==> src/rtl/instr_fetch_unit.sv <==
// Instruction fetch front end: issues sequential word fetches under a credit limit,
// buffers in-order responses in a small prefetch FIFO, and flushes on branch redirects.
module instr_fetch_unit #(
    parameter int                ADDR_W     = 32,
    parameter int                DATA_W     = 32,
    parameter logic [ADDR_W-1:0] RESET_PC   = '0,
    parameter int                FIFO_DEPTH = 4
) (
    input  logic              clk,
    input  logic              rst_n,
    output logic              imem_req_valid,
    input  logic              imem_req_ready,
    output logic [ADDR_W-1:0] imem_req_addr,
    input  logic              imem_rsp_valid,
    input  logic [DATA_W-1:0] imem_rsp_data,
    input  logic              redirect_valid,
    input  logic [ADDR_W-1:0] redirect_pc,
    output logic              if_valid,
    input  logic              if_ready,
    output logic [DATA_W-1:0] if_instr,
    output logic [ADDR_W-1:0] if_pc
);
    localparam int                PTR_W      = $clog2(FIFO_DEPTH);
    localparam int                CNT_W      = PTR_W + 1;
    localparam logic [CNT_W-1:0]  CNT_ONE    = CNT_W'(1);
    localparam logic [CNT_W-1:0]  CNT_FULL   = CNT_W'(FIFO_DEPTH);
    localparam logic [CNT_W:0]    CREDIT_MAX = (CNT_W+1)'(FIFO_DEPTH);
    localparam logic [PTR_W-1:0]  PTR_ONE    = PTR_W'(1);
    localparam logic [ADDR_W-1:0] PC_STEP    = ADDR_W'(4);
    localparam logic [ADDR_W-1:0] WORD_MASK  = ~ADDR_W'(3);

    logic [ADDR_W-1:0] fetch_pc_reg, fetch_pc_next;
    logic [ADDR_W-1:0] rsp_pc_reg, rsp_pc_next;
    logic [CNT_W-1:0]  inflight_reg, inflight_next;
    logic [CNT_W-1:0]  drop_cnt_reg, drop_cnt_next;
    logic [CNT_W-1:0]  count_reg, count_next;
    logic [PTR_W-1:0]  rd_ptr_reg, rd_ptr_next;
    logic [PTR_W-1:0]  wr_ptr_reg, wr_ptr_next;

    logic [ADDR_W-1:0] fifo_pc_mem    [FIFO_DEPTH];
    logic [DATA_W-1:0] fifo_instr_mem [FIFO_DEPTH];

    logic [CNT_W-1:0]  inflight_live;
    logic [CNT_W:0]    credit_used;
    logic [ADDR_W-1:0] redirect_tgt;
    logic              req_fire;
    logic              push;
    logic              pop;

    // Every request holds a credit until its data leaves the FIFO, so a live
    // response always finds a free slot and responses need no backpressure.
    assign inflight_live  = inflight_reg - drop_cnt_reg;
    assign credit_used    = {1'b0, count_reg} + {1'b0, inflight_live};
    assign imem_req_valid = rst_n && !redirect_valid && (credit_used < CREDIT_MAX);
    assign imem_req_addr  = fetch_pc_reg;
    assign req_fire       = imem_req_valid && imem_req_ready;
    assign redirect_tgt   = redirect_pc & WORD_MASK;

    assign if_valid = (count_reg != '0);
    assign if_pc    = if_valid ? fifo_pc_mem[rd_ptr_reg]    : '0;
    assign if_instr = if_valid ? fifo_instr_mem[rd_ptr_reg] : '0;

    always_comb begin
        fetch_pc_next = fetch_pc_reg;
        rsp_pc_next   = rsp_pc_reg;
        inflight_next = inflight_reg;
        drop_cnt_next = drop_cnt_reg;
        count_next    = count_reg;
        rd_ptr_next   = rd_ptr_reg;
        wr_ptr_next   = wr_ptr_reg;
        push          = 1'b0;
        pop           = 1'b0;

        if (req_fire && !imem_rsp_valid) begin
            inflight_next = inflight_reg + CNT_ONE;
        end else if (!req_fire && imem_rsp_valid) begin
            inflight_next = inflight_reg - CNT_ONE;
        end

        if (redirect_valid) begin
            // No request is issued this cycle, so everything still outstanding
            // after this cycle's response is stale and must be discarded.
            fetch_pc_next = redirect_tgt;
            rsp_pc_next   = redirect_tgt;
            count_next    = '0;
            rd_ptr_next   = '0;
            wr_ptr_next   = '0;
            drop_cnt_next = inflight_next;
        end else begin
            if (req_fire) begin
                fetch_pc_next = fetch_pc_reg + PC_STEP;
            end
            if (imem_rsp_valid) begin
                if (drop_cnt_reg != '0) begin
                    drop_cnt_next = drop_cnt_reg - CNT_ONE;
                end else begin
                    push        = 1'b1;
                    rsp_pc_next = rsp_pc_reg + PC_STEP;
                end
            end
            pop = if_valid && if_ready;
            if (push) begin
                wr_ptr_next = wr_ptr_reg + PTR_ONE;
            end
            if (pop) begin
                rd_ptr_next = rd_ptr_reg + PTR_ONE;
            end
            if (push && !pop) begin
                count_next = count_reg + CNT_ONE;
            end else if (!push && pop) begin
                count_next = count_reg - CNT_ONE;
            end
        end
    end

    always_ff @(posedge clk or negedge rst_n) begin
        if (!rst_n) begin
            fetch_pc_reg <= RESET_PC;
            rsp_pc_reg   <= RESET_PC;
            inflight_reg <= '0;
            drop_cnt_reg <= '0;
            count_reg    <= '0;
            rd_ptr_reg   <= '0;
            wr_ptr_reg   <= '0;
        end else begin
            fetch_pc_reg <= fetch_pc_next;
            rsp_pc_reg   <= rsp_pc_next;
            inflight_reg <= inflight_next;
            drop_cnt_reg <= drop_cnt_next;
            count_reg    <= count_next;
            rd_ptr_reg   <= rd_ptr_next;
            wr_ptr_reg   <= wr_ptr_next;
        end
    end

    // Storage needs no reset: the head is masked by if_valid whenever count is zero.
    always_ff @(posedge clk) begin
        if (push) begin
            fifo_pc_mem[wr_ptr_reg]    <= rsp_pc_reg;
            fifo_instr_mem[wr_ptr_reg] <= imem_rsp_data;
        end
    end

    a_no_orphan_rsp: assert property (@(posedge clk) disable iff (!rst_n)
        imem_rsp_valid |-> (inflight_reg != '0));
    a_no_overflow: assert property (@(posedge clk) disable iff (!rst_n)
        push |-> ((count_reg != CNT_FULL) || pop));
    a_addr_aligned: assert property (@(posedge clk) disable iff (!rst_n)
        imem_req_addr[1:0] == 2'b00);

endmodule

==> config.mk <==
export PLATFORM = asap7
export DESIGN_NAME = instr_fetch_unit
export DESIGN_NICKNAME = d
export VERILOG_FILES = /design/src/rtl/instr_fetch_unit.sv
export SDC_FILE = /design/constraint.sdc
export NUM_CORES = 1
export LEC_CHECK = 0
export BUFFER_PORTS_ARGS = -buffer_cell BUFx4_ASAP7_75t_R
export CORE_ASPECT_RATIO = 1.2
export CORE_MARGIN = 1
export CORE_UTILIZATION = 60
export CORNER = TC
export DETAILED_ROUTE_END_ITERATION = 8
export PLACE_DENSITY = 0.84
export SLEW_MARGIN = 5
export SYNTH_ARGS = -nofsm -noshare
export SYNTH_HDL_FRONTEND = slang
export SYNTH_SLANG_ARGS = --single-unit
==> constraint.sdc <==
# times in ps, capacitances in fF
create_clock -name clk -period 510 [get_ports clk]
set_input_delay 102 -clock clk [delete_from_list [all_inputs] [get_ports clk]]
set_output_delay 102 -clock clk [all_outputs]
set_load 5 [all_outputs]
==> results of run 1 <==
==> repair_timing <==
item                       CTS  global route
gates resized for setup      0             4
setup buffers                0             1
setup endpoints to repair    0            19
==> cell usage after synthesis (2+ instances only) <==
cell type / n
AND4x1: 5
OA21x2: 143
OR3x1: 27
AND3x1: 15
OA211x2: 128
AND2x2: 151
INVx1: 174
AOI21x1: 54
BUFx2: 152
AO221x1: 7
XNOR2x2: 23
NOR2x1: 77
OAI21x1: 14
OR4x1: 24
NAND2x1: 205
DFFHQNx1: 248
OR5x1: 10
AO21x1: 189
BUFx4f: 3
AND5x1: 2
DFFASRHQNx1: 73
NOR3x1: 2
BUFx3: 2
OR2x2: 20
AO22x1: 4
XOR2x2: 19
AO32x1: 11
==> layout by cell type, fill, tap and decap left out, types with 2 or more instances in the layout <==
cell	n
NAND2x1	201
OR2x2	20
XOR2x2	19
OA211x2	128
AND4x1	5
BUFx4	161
AND5x1	2
OR4x1	24
AO22x1	4
OR5x1	10
AO221x1	7
NOR3x1	2
INVx1	173
AO32x1	11
BUFx2	2
TIEHIx1	73
OA21x2	143
BUFx24	3
INVx3	2
XNOR2x2	23
DFFASRHQNx1	73
OR3x1	27
NOR2x1	77
BUFx8	3
DFFHQNx1	248
OAI21x1	14
BUFx10	5
BUFx3	22
AND3x1	15
TIELOx1	4
AOI21x1	54
NAND2x2	4
AO21x1	189
BUFx16f	16
BUFx6f	4
AND2x2	151
==> routing by layer <==
metal,share of wire (%),vias to the layer above
M3,52,915
M4,11,76
M7,0,-
M5,1.8,0
M1,-,6092
M6,0,0
M2,36,8420
==> critical path, cell delays in order, from the launching register on <==
cell,delay [ps]
DFFASRHQNx1,73
BUFx24,41
BUFx24,47
NAND2x1,45
OA211x2,34
OA21x2,24
BUFx4,30
==> area by class of cell <==
type                            instances  area, µm²  share of cell area [%]
Tie cell                               77       3.37                    1.31
Clock buffer                           28       7.38                    2.88
Inverter                              174       7.63                    2.98
Multi-Input combinational cell       1137        113                    44.1
Timing Repair Buffer                  189       19.8                    7.73
Tap cell                              158       4.61                    1.80
Clock inverter                          3      0.496                   0.193
Sequential cell                       321        100                    39.0
==> power by group through the flow <==
stage	Clock, mW	Sequential [mW]	Combinational [mW]
after global routing	0.587	1.15	1.44
after CTS	0.567	1.14	1.38
after detailed placement	0	1.16	1.37
final	0.564	1.14	1.38
after floorplan	0	1.13	1.10
after global placement	0	1.16	1.36
==> metrics by stage <==
step	util, %	area (µm²)	hold WS (ps)
floorplan	-	235	64.3
global placement	64.9	248	65.7
detailed placement	64.9	248	65.3
CTS	67.0	255	10.4
global route	67.2	256	8.39
finish	67.2	256	11.5
==> worst min-delay path by stage <==
stage / to / slack, ps / cells after the start
2_1_floorplan: fifo_pc_mem[1][24] / 64 / 2
3_3_place_gp: fifo_pc_mem[1][25] / 66 / 2
3_5_place_dp: fifo_pc_mem[3][25] / 65 / 2
4_1_cts: inflight_reg[1] / 10 / 1
5_1_grt: inflight_reg[1] / 8 / 1
6_report: inflight_reg[1] / 11 / 1
==> logic make-up after synthesis <==
| logic type | after synthesis | synth area share, % |
|---|---|---|
| buf+inv | 331 | 8.28 |
| fa+ha+maj | 1 | 0.0880 |
| xor+xnor | 42 | 2.90 |
| simple gates | 540 | 20.8 |
| other cells | 2 | 0.0377 |
| compound gates | 554 | 24.8 |
| flops | 321 | 43.1 |
==> reports/metrics.csv, run 1 <==
metric;value;unit
routedWlPerCell;2.13;µm
cts_buffers;18;
leakage;236;nW
clockRootBuffer;BUFx8;
crit_path_end_kind;output port;
cts_sinks;321;
avgViaCountPerCell;7.43;
rrSetupSlack;52;ps
largest_register_ffs;128;
r2r-start;inflight_reg[1];
regMostFlops;fifo_instr_mem;
tns;-823;ps
clock_latency;89;ps
dp_cells;2054;
reg_top3;fifo_instr_mem x128, fifo_pc_mem x120;
die_h;23.5;µm
switching_share;34.1;%
failed_checks;setup timing;
intPower;2.03;mW
io_buffers;161;
grt.m4_usage;2.23;%
ctsHoldBuffers;0;
critPathArrivalTime;469;ps
instances_no_fill;2087;
p_comb_share;44.8;%
endpoint;if_instr[8];
ir_worst_vdd;0.00507;V
cts_max_path_buffers;3;
cap_violations;0;
worstPathRequired;408;ps
grt_pass1_vias;14500;
fin_crit_sh;112;%
drt-m2-wl;1.58;mm
fp.dieW;19.9;µm
start_util;60.8;%
cts_tree;built;
boundaryPins;168;
grt_busiest_layer;M2;
synth_area;232;µm²
r2r-end;imem_req_addr[31];
synth_cell_type_count;36;
fillCellCount;1929;
synth-seq-area-share;43.1;%
first_pass_iters;4;
hold_viol;0;
max_freq;1750;MHz
relSlewSlack;25.8;%
wl_m3;2.30;mm
synthFlopType;DFFHQNx1;
drive_gt1_share;36.9;%
power_switching;1.05;mW
p_total;3.08;mW
wl_m4;484;µm
yosys_warnings;1;
drc;0;
startpoint;rd_ptr_reg[0];
dp_hpwl;2.87;mm
post-place-ws;61.6;ps
vias;15500;
first_iter_violations;316;
cp-start-kind;flop;
synth-async-reset-ratio;22.7;%
yosysTopAreaCell;DFFHQNx1;
avgSynthCellArea;0.130;µm²
area_growth;10.4;%
crit_fanout;116;
diodes;0;
rows;79;
coreArea;381;µm²
drt-total-wl;4.45;mm
grt_pass1_wl;7.06;mm
clkTransAtPathRegs;17;ps
grt_overflow;0;
setup_viol;20;
htreeDepth;1;
yosys_register_bits;321;
period_minus_slack;571;ps
fin_ws;-60.6;ps
m2_usage;26.1;%
path_class;reg -> out;
worstMarginPinSlew;237;ps
m3_usage;24.5;%
antenna_left;0;
p_clk_share;18.3;%
grt_max_degree;169;
final_nets;1989;
clock_skew;9.07;ps
ff2ff_path_depth;8;
power.density;12000;nW/µm²
hp-class;in -> async;
synth_top_area_share;31.2;%
status;complete, but fails checks;
netlist_instances;1791;
synthTopCellsByArea;DFFHQNx1 31%, DFFASRHQNx1 12%, NAND2x1 7.7%;
place_congestion;0.540;
slew_viol_final;0;
dieArea;470;µm²
grt_util_all_layers;11.2;%
seqPwrFrac;36.9;%
No activity file was read; power rests on OpenSTA's default activity.
==> run 2, diff against run 1 <==
==> constraint.sdc (replaced) <==
# times in ps, capacitances in fF
create_clock -name clk -period 510 [get_ports clk]
set_input_delay 153 -clock clk [delete_from_list [all_inputs] [get_ports clk]]
set_output_delay 153 -clock clk [all_outputs]
set_load 10 [all_outputs]
==> run 2 against run 1 <==
Compared with the run above:
- the run still ends with setup timing unresolved
- critical endpoint is now if_instr[31]
- worst setup slack worse by 28 ps
- sequential power barely moved
- clock power up 2%
- critical path type unchanged
- first-iteration DRC count grew 8.2%
- largest cell class unchanged
- largest power group unchanged
- cell count is 0.96% higher
- clock skew fell by 0.18 ps
==> reports/metrics.csv, run 2 (synthesized netlist as in run 1, its figures left out) <==
metric;value;unit;change
layout_common_cells;248 x DFFHQNx1, 189 x AO21x1, 172 x INVx1;;
fin_crit_sh;117;%;+5.4 points
crit_path_end_kind;output port;;
switching_share;38.8;%;+4.6 points
crit_fanout;96;;-17%
max_freq;1670;MHz;-4.6%
setup_viol;33;;+65%
first_pass_iters;3;;-1
crit_chain;BUFx6f > BUFx24 > OA211x2 > OA21x2 > BUFx4;;
path_buf_inv;3;;unchanged
avgViaCountPerCell;7.56;;+1.7%
area_growth;12.9;%;
drt-total-wl;4.63;mm;+4.1%
hold_viol;0;;unchanged
power_switching;1.32;mW;+26%
drc;0;;unchanged
io_buffers;161;;unchanged
coreArea;381;µm²;unchanged
grt_pass1_vias;14900;;+2.9%
grt_pass1_wl;7.24;mm;+2.6%
instances_no_fill;2107;;+0.96%
ir_worst_vdd;0.00603;V;+19%
place_congestion;0.540;;about the same
intPower;2.09;mW;+3.1%
regMostFlops;fifo_instr_mem;;
start_util;60.8;%;unchanged
clkTransAtPathRegs;18;ps;about the same
worstPathRequired;357;ps;-51 ps
hp-class;reg -> reg;;
vias;15900;;+2.7%
cp-start-kind;flop;;
power.density;13000;nW/µm²;+8.5%
tns;-2157;ps;-1334 ps
status;complete, but fails checks;;
diodes;0;;unchanged
period_minus_slack;598;ps;+27.7 ps
cts_max_path_buffers;3;;unchanged
p_comb_share;49.7;%;+4.9 points
htreeDepth;1;;unchanged
routedWlPerCell;2.20;µm;+3.1%
cts_tree;built;;
rows;79;;unchanged
fin_ws;-88.2;ps;-27.7 ps
startpoint;rd_ptr_reg[0];;
worstMarginPinSlew;289;ps;+51.7 ps
r2r-start;inflight_reg[1];;
die_h;23.5;µm;unchanged
dp_hpwl;2.95;mm;+3.1%
first_iter_violations;342;;+8.2%
critPathMaxStageDelay;83;ps;+10 ps
relSlewSlack;9.64;%;-16 points
fp.dieW;19.9;µm;unchanged
clock_latency;88;ps;about the same
clock_skew;8.89;ps;-0.180 ps
grt_overflow;0;;unchanged
grt_max_degree;97;;-43%
grt_util_all_layers;11.6;%;+0.34 points
slew_viol_final;0;;unchanged
failed_checks;setup timing;;
path_class;reg -> out;;
post-place-ws;51.3;ps;-10.2 ps
cts_buffers;18;;unchanged
leakage;249;nW;+5.1%
rsz0062_at_grt;true;;
boundaryPins;168;;unchanged
min_from;fifo_pc_mem[3][24];;
final_nets;2008;;+0.96%
cp_slowest_cell;OA211x2;;
seqPwrFrac;33.4;%;-3.5 points
p_clk_share;16.8;%;-1.5 points
cap_violations;0;;unchanged
critPathArrivalTime;445;ps;-23 ps
antenna_left;0;;unchanged
largest_register_ffs;128;;unchanged
final_common_cell;DFFHQNx1;;
cts_sinks;321;;unchanged
crit_family;compound AO/OA/AOI/OAI gates;;
clockRootBuffer;BUFx8;;
p_total;3.42;mW;+11%
drive_gt1_share;39.2;%;+2.3 points
dp_cells;2061;;+0.34%
dieArea;470;µm²;unchanged
reg_top3;fifo_instr_mem x128, fifo_pc_mem x120;;
run 2: worst register-to-register path, stage by stage, from the launching register on:
cell and delay [ps]:
DFFASRHQNx1 73, INVx2 19, FAx1 51, AO21x1 30, OAI22x1 14, OR5x1 101
AND2x2 70, AO22x1 42, OR3x1 29
run 2: stage by stage:
step                util, %  area (µm²)  hold slack [ps]
floorplan                 -         235             64.3
global placement       65.2         249             65.5
detailed placement     65.2         249             65.5
CTS                    67.5         257             66.0
global route           68.7         262             62.7
finish                 68.7         262             66.0
run 2: repair_timing:
item | CTS | global route
endpoints found under the setup margin | 63 | 62
setup buffers | 4 | 5
hold buffers | 0 | 0
pin swaps | 1 | 16
resized for setup | 7 | 69
gates cloned | 1 | 4
run 2: layout make-up:
| cell class | count | area, µm² |
|---|---|---|
| tap | 158 | 4.61 |
| clock buffer | 28 | 7.54 |
| inverter | 174 | 7.64 |
| sequential | 321 | 100 |
| fill | 1900 | 119 |
| tie | 77 | 3.37 |
| clock inverter | 4 | 0.321 |
| timing repair buffer | 208 | 23.6 |
| multi-input combinational | 1137 | 115 |
run 2: final timing paths:
check                      slack [ps]  depth (start not counted)                  to
max in group asynchronous         318                          2      rsp_pc_reg[28]
max reg2reg                        71                          8   imem_req_addr[31]
min reg2reg                        66                          2  fifo_pc_mem[3][24]
min                                66                          2  fifo_pc_mem[3][24]
min in group asynchronous          69                          1     inflight_reg[1]
max                               -88                          5        if_instr[31]
run 2: power by group through the flow:
stage               Clock, mW  Sequential (mW)  Combinational, mW
floorplan                   0             1.13               1.33
global placement            0             1.16               1.60
detailed placement          0             1.16               1.62
CTS                     0.578             1.14               1.64
global route            0.596             1.15               1.76
finish                  0.575             1.14               1.70
run 2: per-layer routing:
layer / up-vias / part of all wire [%] / track usage [%] / wire (µm)
M1: 6130 / - / - / -
M2: 8705 / 35 / 26.7 / 1630
M3: 994 / 52 / 25.0 / 2390
M4: 94 / 11 / 2.71 / 525
M5: 0 / 1.8 / 1.77 / 85
M6: 0 / 0 / 0 / 0
M7: - / 0 / 0 / 0
==> run 3, diff against run 2 <==
Settings changed: SKIP_CTS_REPAIR_TIMING set to 1.
==> run 3 against run 2 <==
Compared with the run above:
- the flow still finishes with violations (setup timing)
- critical path depth up 1
- via count increased by 0.91%
- clock skew is 0.35 ps lower
- largest power group unchanged
- clock-buffer cell count stayed put
- flip-flop and latch count unchanged
- final area rose by 1.4%
- hold slack got worse by 0.085 ps
- critical endpoint is now if_pc[26]
- sequential share of layout area decreased by 0.54 points
- utilization rose by 0.99 points
- clock power is essentially flat
- die area is the same
==> reports/metrics.csv, run 3 (synthesized netlist as in run 1, its figures left out) <==
metric;value;unit;change
status;complete, but fails checks;;
failed_checks;setup timing;;
regMostFlops;fifo_instr_mem;;
dp_hpwl;2.95;mm;unchanged
setup_viol;5;;-85%
die_h;23.5;µm;unchanged
diodes;0;;unchanged
clkTransAtPathRegs;17;ps;about the same
ir_worst_vdd;0.00662;V;+9.9%
relSlewSlack;42.4;%;+33 points
final_common_cell;DFFHQNx1;;
crit_chain;BUFx10 > BUFx12f > NAND2x1 > OA211x2 > OA21x2 > BUFx4f;;
hold_viol;0;;unchanged
crit_path_end_kind;output port;;
grt_pass1_wl;7.14;mm;-1.4%
instances_no_fill;2126;;+0.90%
slew_viol_final;0;;unchanged
placed_area;249;µm²;unchanged
grt_pass1_vias;14800;;-0.52%
tns;-6.77;ps;+2150 ps
drt-total-wl;4.73;mm;+2.1%
final_nets;2027;;+0.95%
cp_slowest_cell;DFFASRHQNx1;;
critPathArrivalTime;359;ps;-86 ps
drive_gt1_share;38.7;%;-0.53 points
cap_violations;0;;unchanged
grt_util_all_layers;11.4;%;-0.19 points
htreeDepth;1;;unchanged
avgViaCountPerCell;7.56;;about the same
largest_register_ffs;128;;unchanged
clock_skew;8.54;ps;-0.345 ps
dp_cells;2061;;unchanged
worstPathRequired;357;ps;about the same
power.density;13200;nW/µm²;+1.4%
worst_hold_slack;65.9;ps;-0.0852 ps
start_util;60.8;%;unchanged
drc;0;;unchanged
coreArea;381;µm²;unchanged
first_iter_violations;352;;+2.9%
p_total;3.51;mW;+2.8%
routedWlPerCell;2.22;µm;+1.2%
post-place-ws;51.3;ps;unchanged
first_pass_iters;4;;+1
grt_overflow;0;;unchanged
cts_max_path_buffers;3;;unchanged
antenna_left;0;;unchanged
place_congestion;0.540;;unchanged
rsz0062_at_grt;true;;
cts_buffers;18;;unchanged
cts_tree;built;;
area_growth;14.5;%;
layout_common_cells;248 x DFFHQNx1, 191 x NAND2x1, 189 x AO21x1;;
io_buffers;161;;unchanged
path_class;reg -> out;;
path_buf_inv;3;;unchanged
boundaryPins;168;;unchanged
hp-class;reg -> reg;;
fin_ws;-2.20;ps;+86.0 ps
rows;79;;unchanged
clockRootBuffer;BUFx8;;
post-route-cell-area;266;µm²;+1.4%
clock_latency;89;ps;about the same
reg_top3;fifo_instr_mem x128, fifo_pc_mem x120;;
crit_fanout;29;;-70%
max_freq;1950;MHz;+17%
worstMarginPinSlew;184;ps;-105 ps
leakage;259;nW;+4.4%
critPathMaxStageDelay;84;ps;about the same
final_core_util;69.7;%;+0.99 points
fp.dieW;19.9;µm;unchanged
crit_family;buffers and inverters;;
grt_max_degree;193;;+99%
dieArea;470;µm²;unchanged
cts_sinks;321;;unchanged
vias;16100;;+0.91%
period_minus_slack;512;ps;-86.0 ps
fin_crit_sh;100;%;-17 points
cp-start-kind;flop;;
## run 3: changes by cell type in the layout (fill, tap and decap cells not counted), sizes merged
| cell | change |
|---|---|
| BUF | +19 |
## run 3: worst paths after layout
| kind | depth (start not counted) | start | end | slack (ps) |
|---|---|---|---|---|
| setup reg to reg | 9 | drop_cnt_reg[0] | imem_req_addr[31] | 57 |
| hold reg to reg | 2 | fifo_pc_mem[3][24] | fifo_pc_mem[3][24] | 66 |
| hold / removal | 2 | fifo_pc_mem[3][24] | fifo_pc_mem[3][24] | 66 |
| min in group asynchronous | 1 | rst_n | inflight_reg[1] | 69 |
| max in group asynchronous | 2 | rst_n | rsp_pc_reg[28] | 317 |
| setup / recovery | 6 | rd_ptr_reg[0] | if_pc[26] | -2 |
## run 3: power breakdown
part / internal, mW / switching (mW)
Combinational: 0.847 / 0.950
Sequential: 1.01 / 0.130
Clock: 0.314 / 0.262
## run 3: tightest hold or removal path: stages (launching register included)
cell and delay [ps]:
DFFHQNx1 54, NAND2x1 10, OA21x2 16
## run 3: metal layers
layer | wire, µm | share of wire [%] | track usage, % | up-vias
M1 | - | - | - | 6168
M6 | 0 | 0 | 0 | 0
M5 | 84 | 1.8 | 1.77 | 0
M2 | 1660 | 35 | 26.2 | 8794
M4 | 517 | 11 | 2.65 | 92
M7 | 0 | 0 | 0 | -
M3 | 2460 | 52 | 24.6 | 1014
## run 3: area by class of cell
cell class / count / area (µm²)
Multi-Input combinational cell: 1137 / 114
Clock buffer: 28 / 7.54
Clock inverter: 4 / 0.321
Fill cell: 1869 / 116
Tie cell: 77 / 3.37
Tap cell: 158 / 4.61
Timing Repair Buffer: 227 / 28.6
Inverter: 174 / 7.63
Sequential cell: 321 / 100
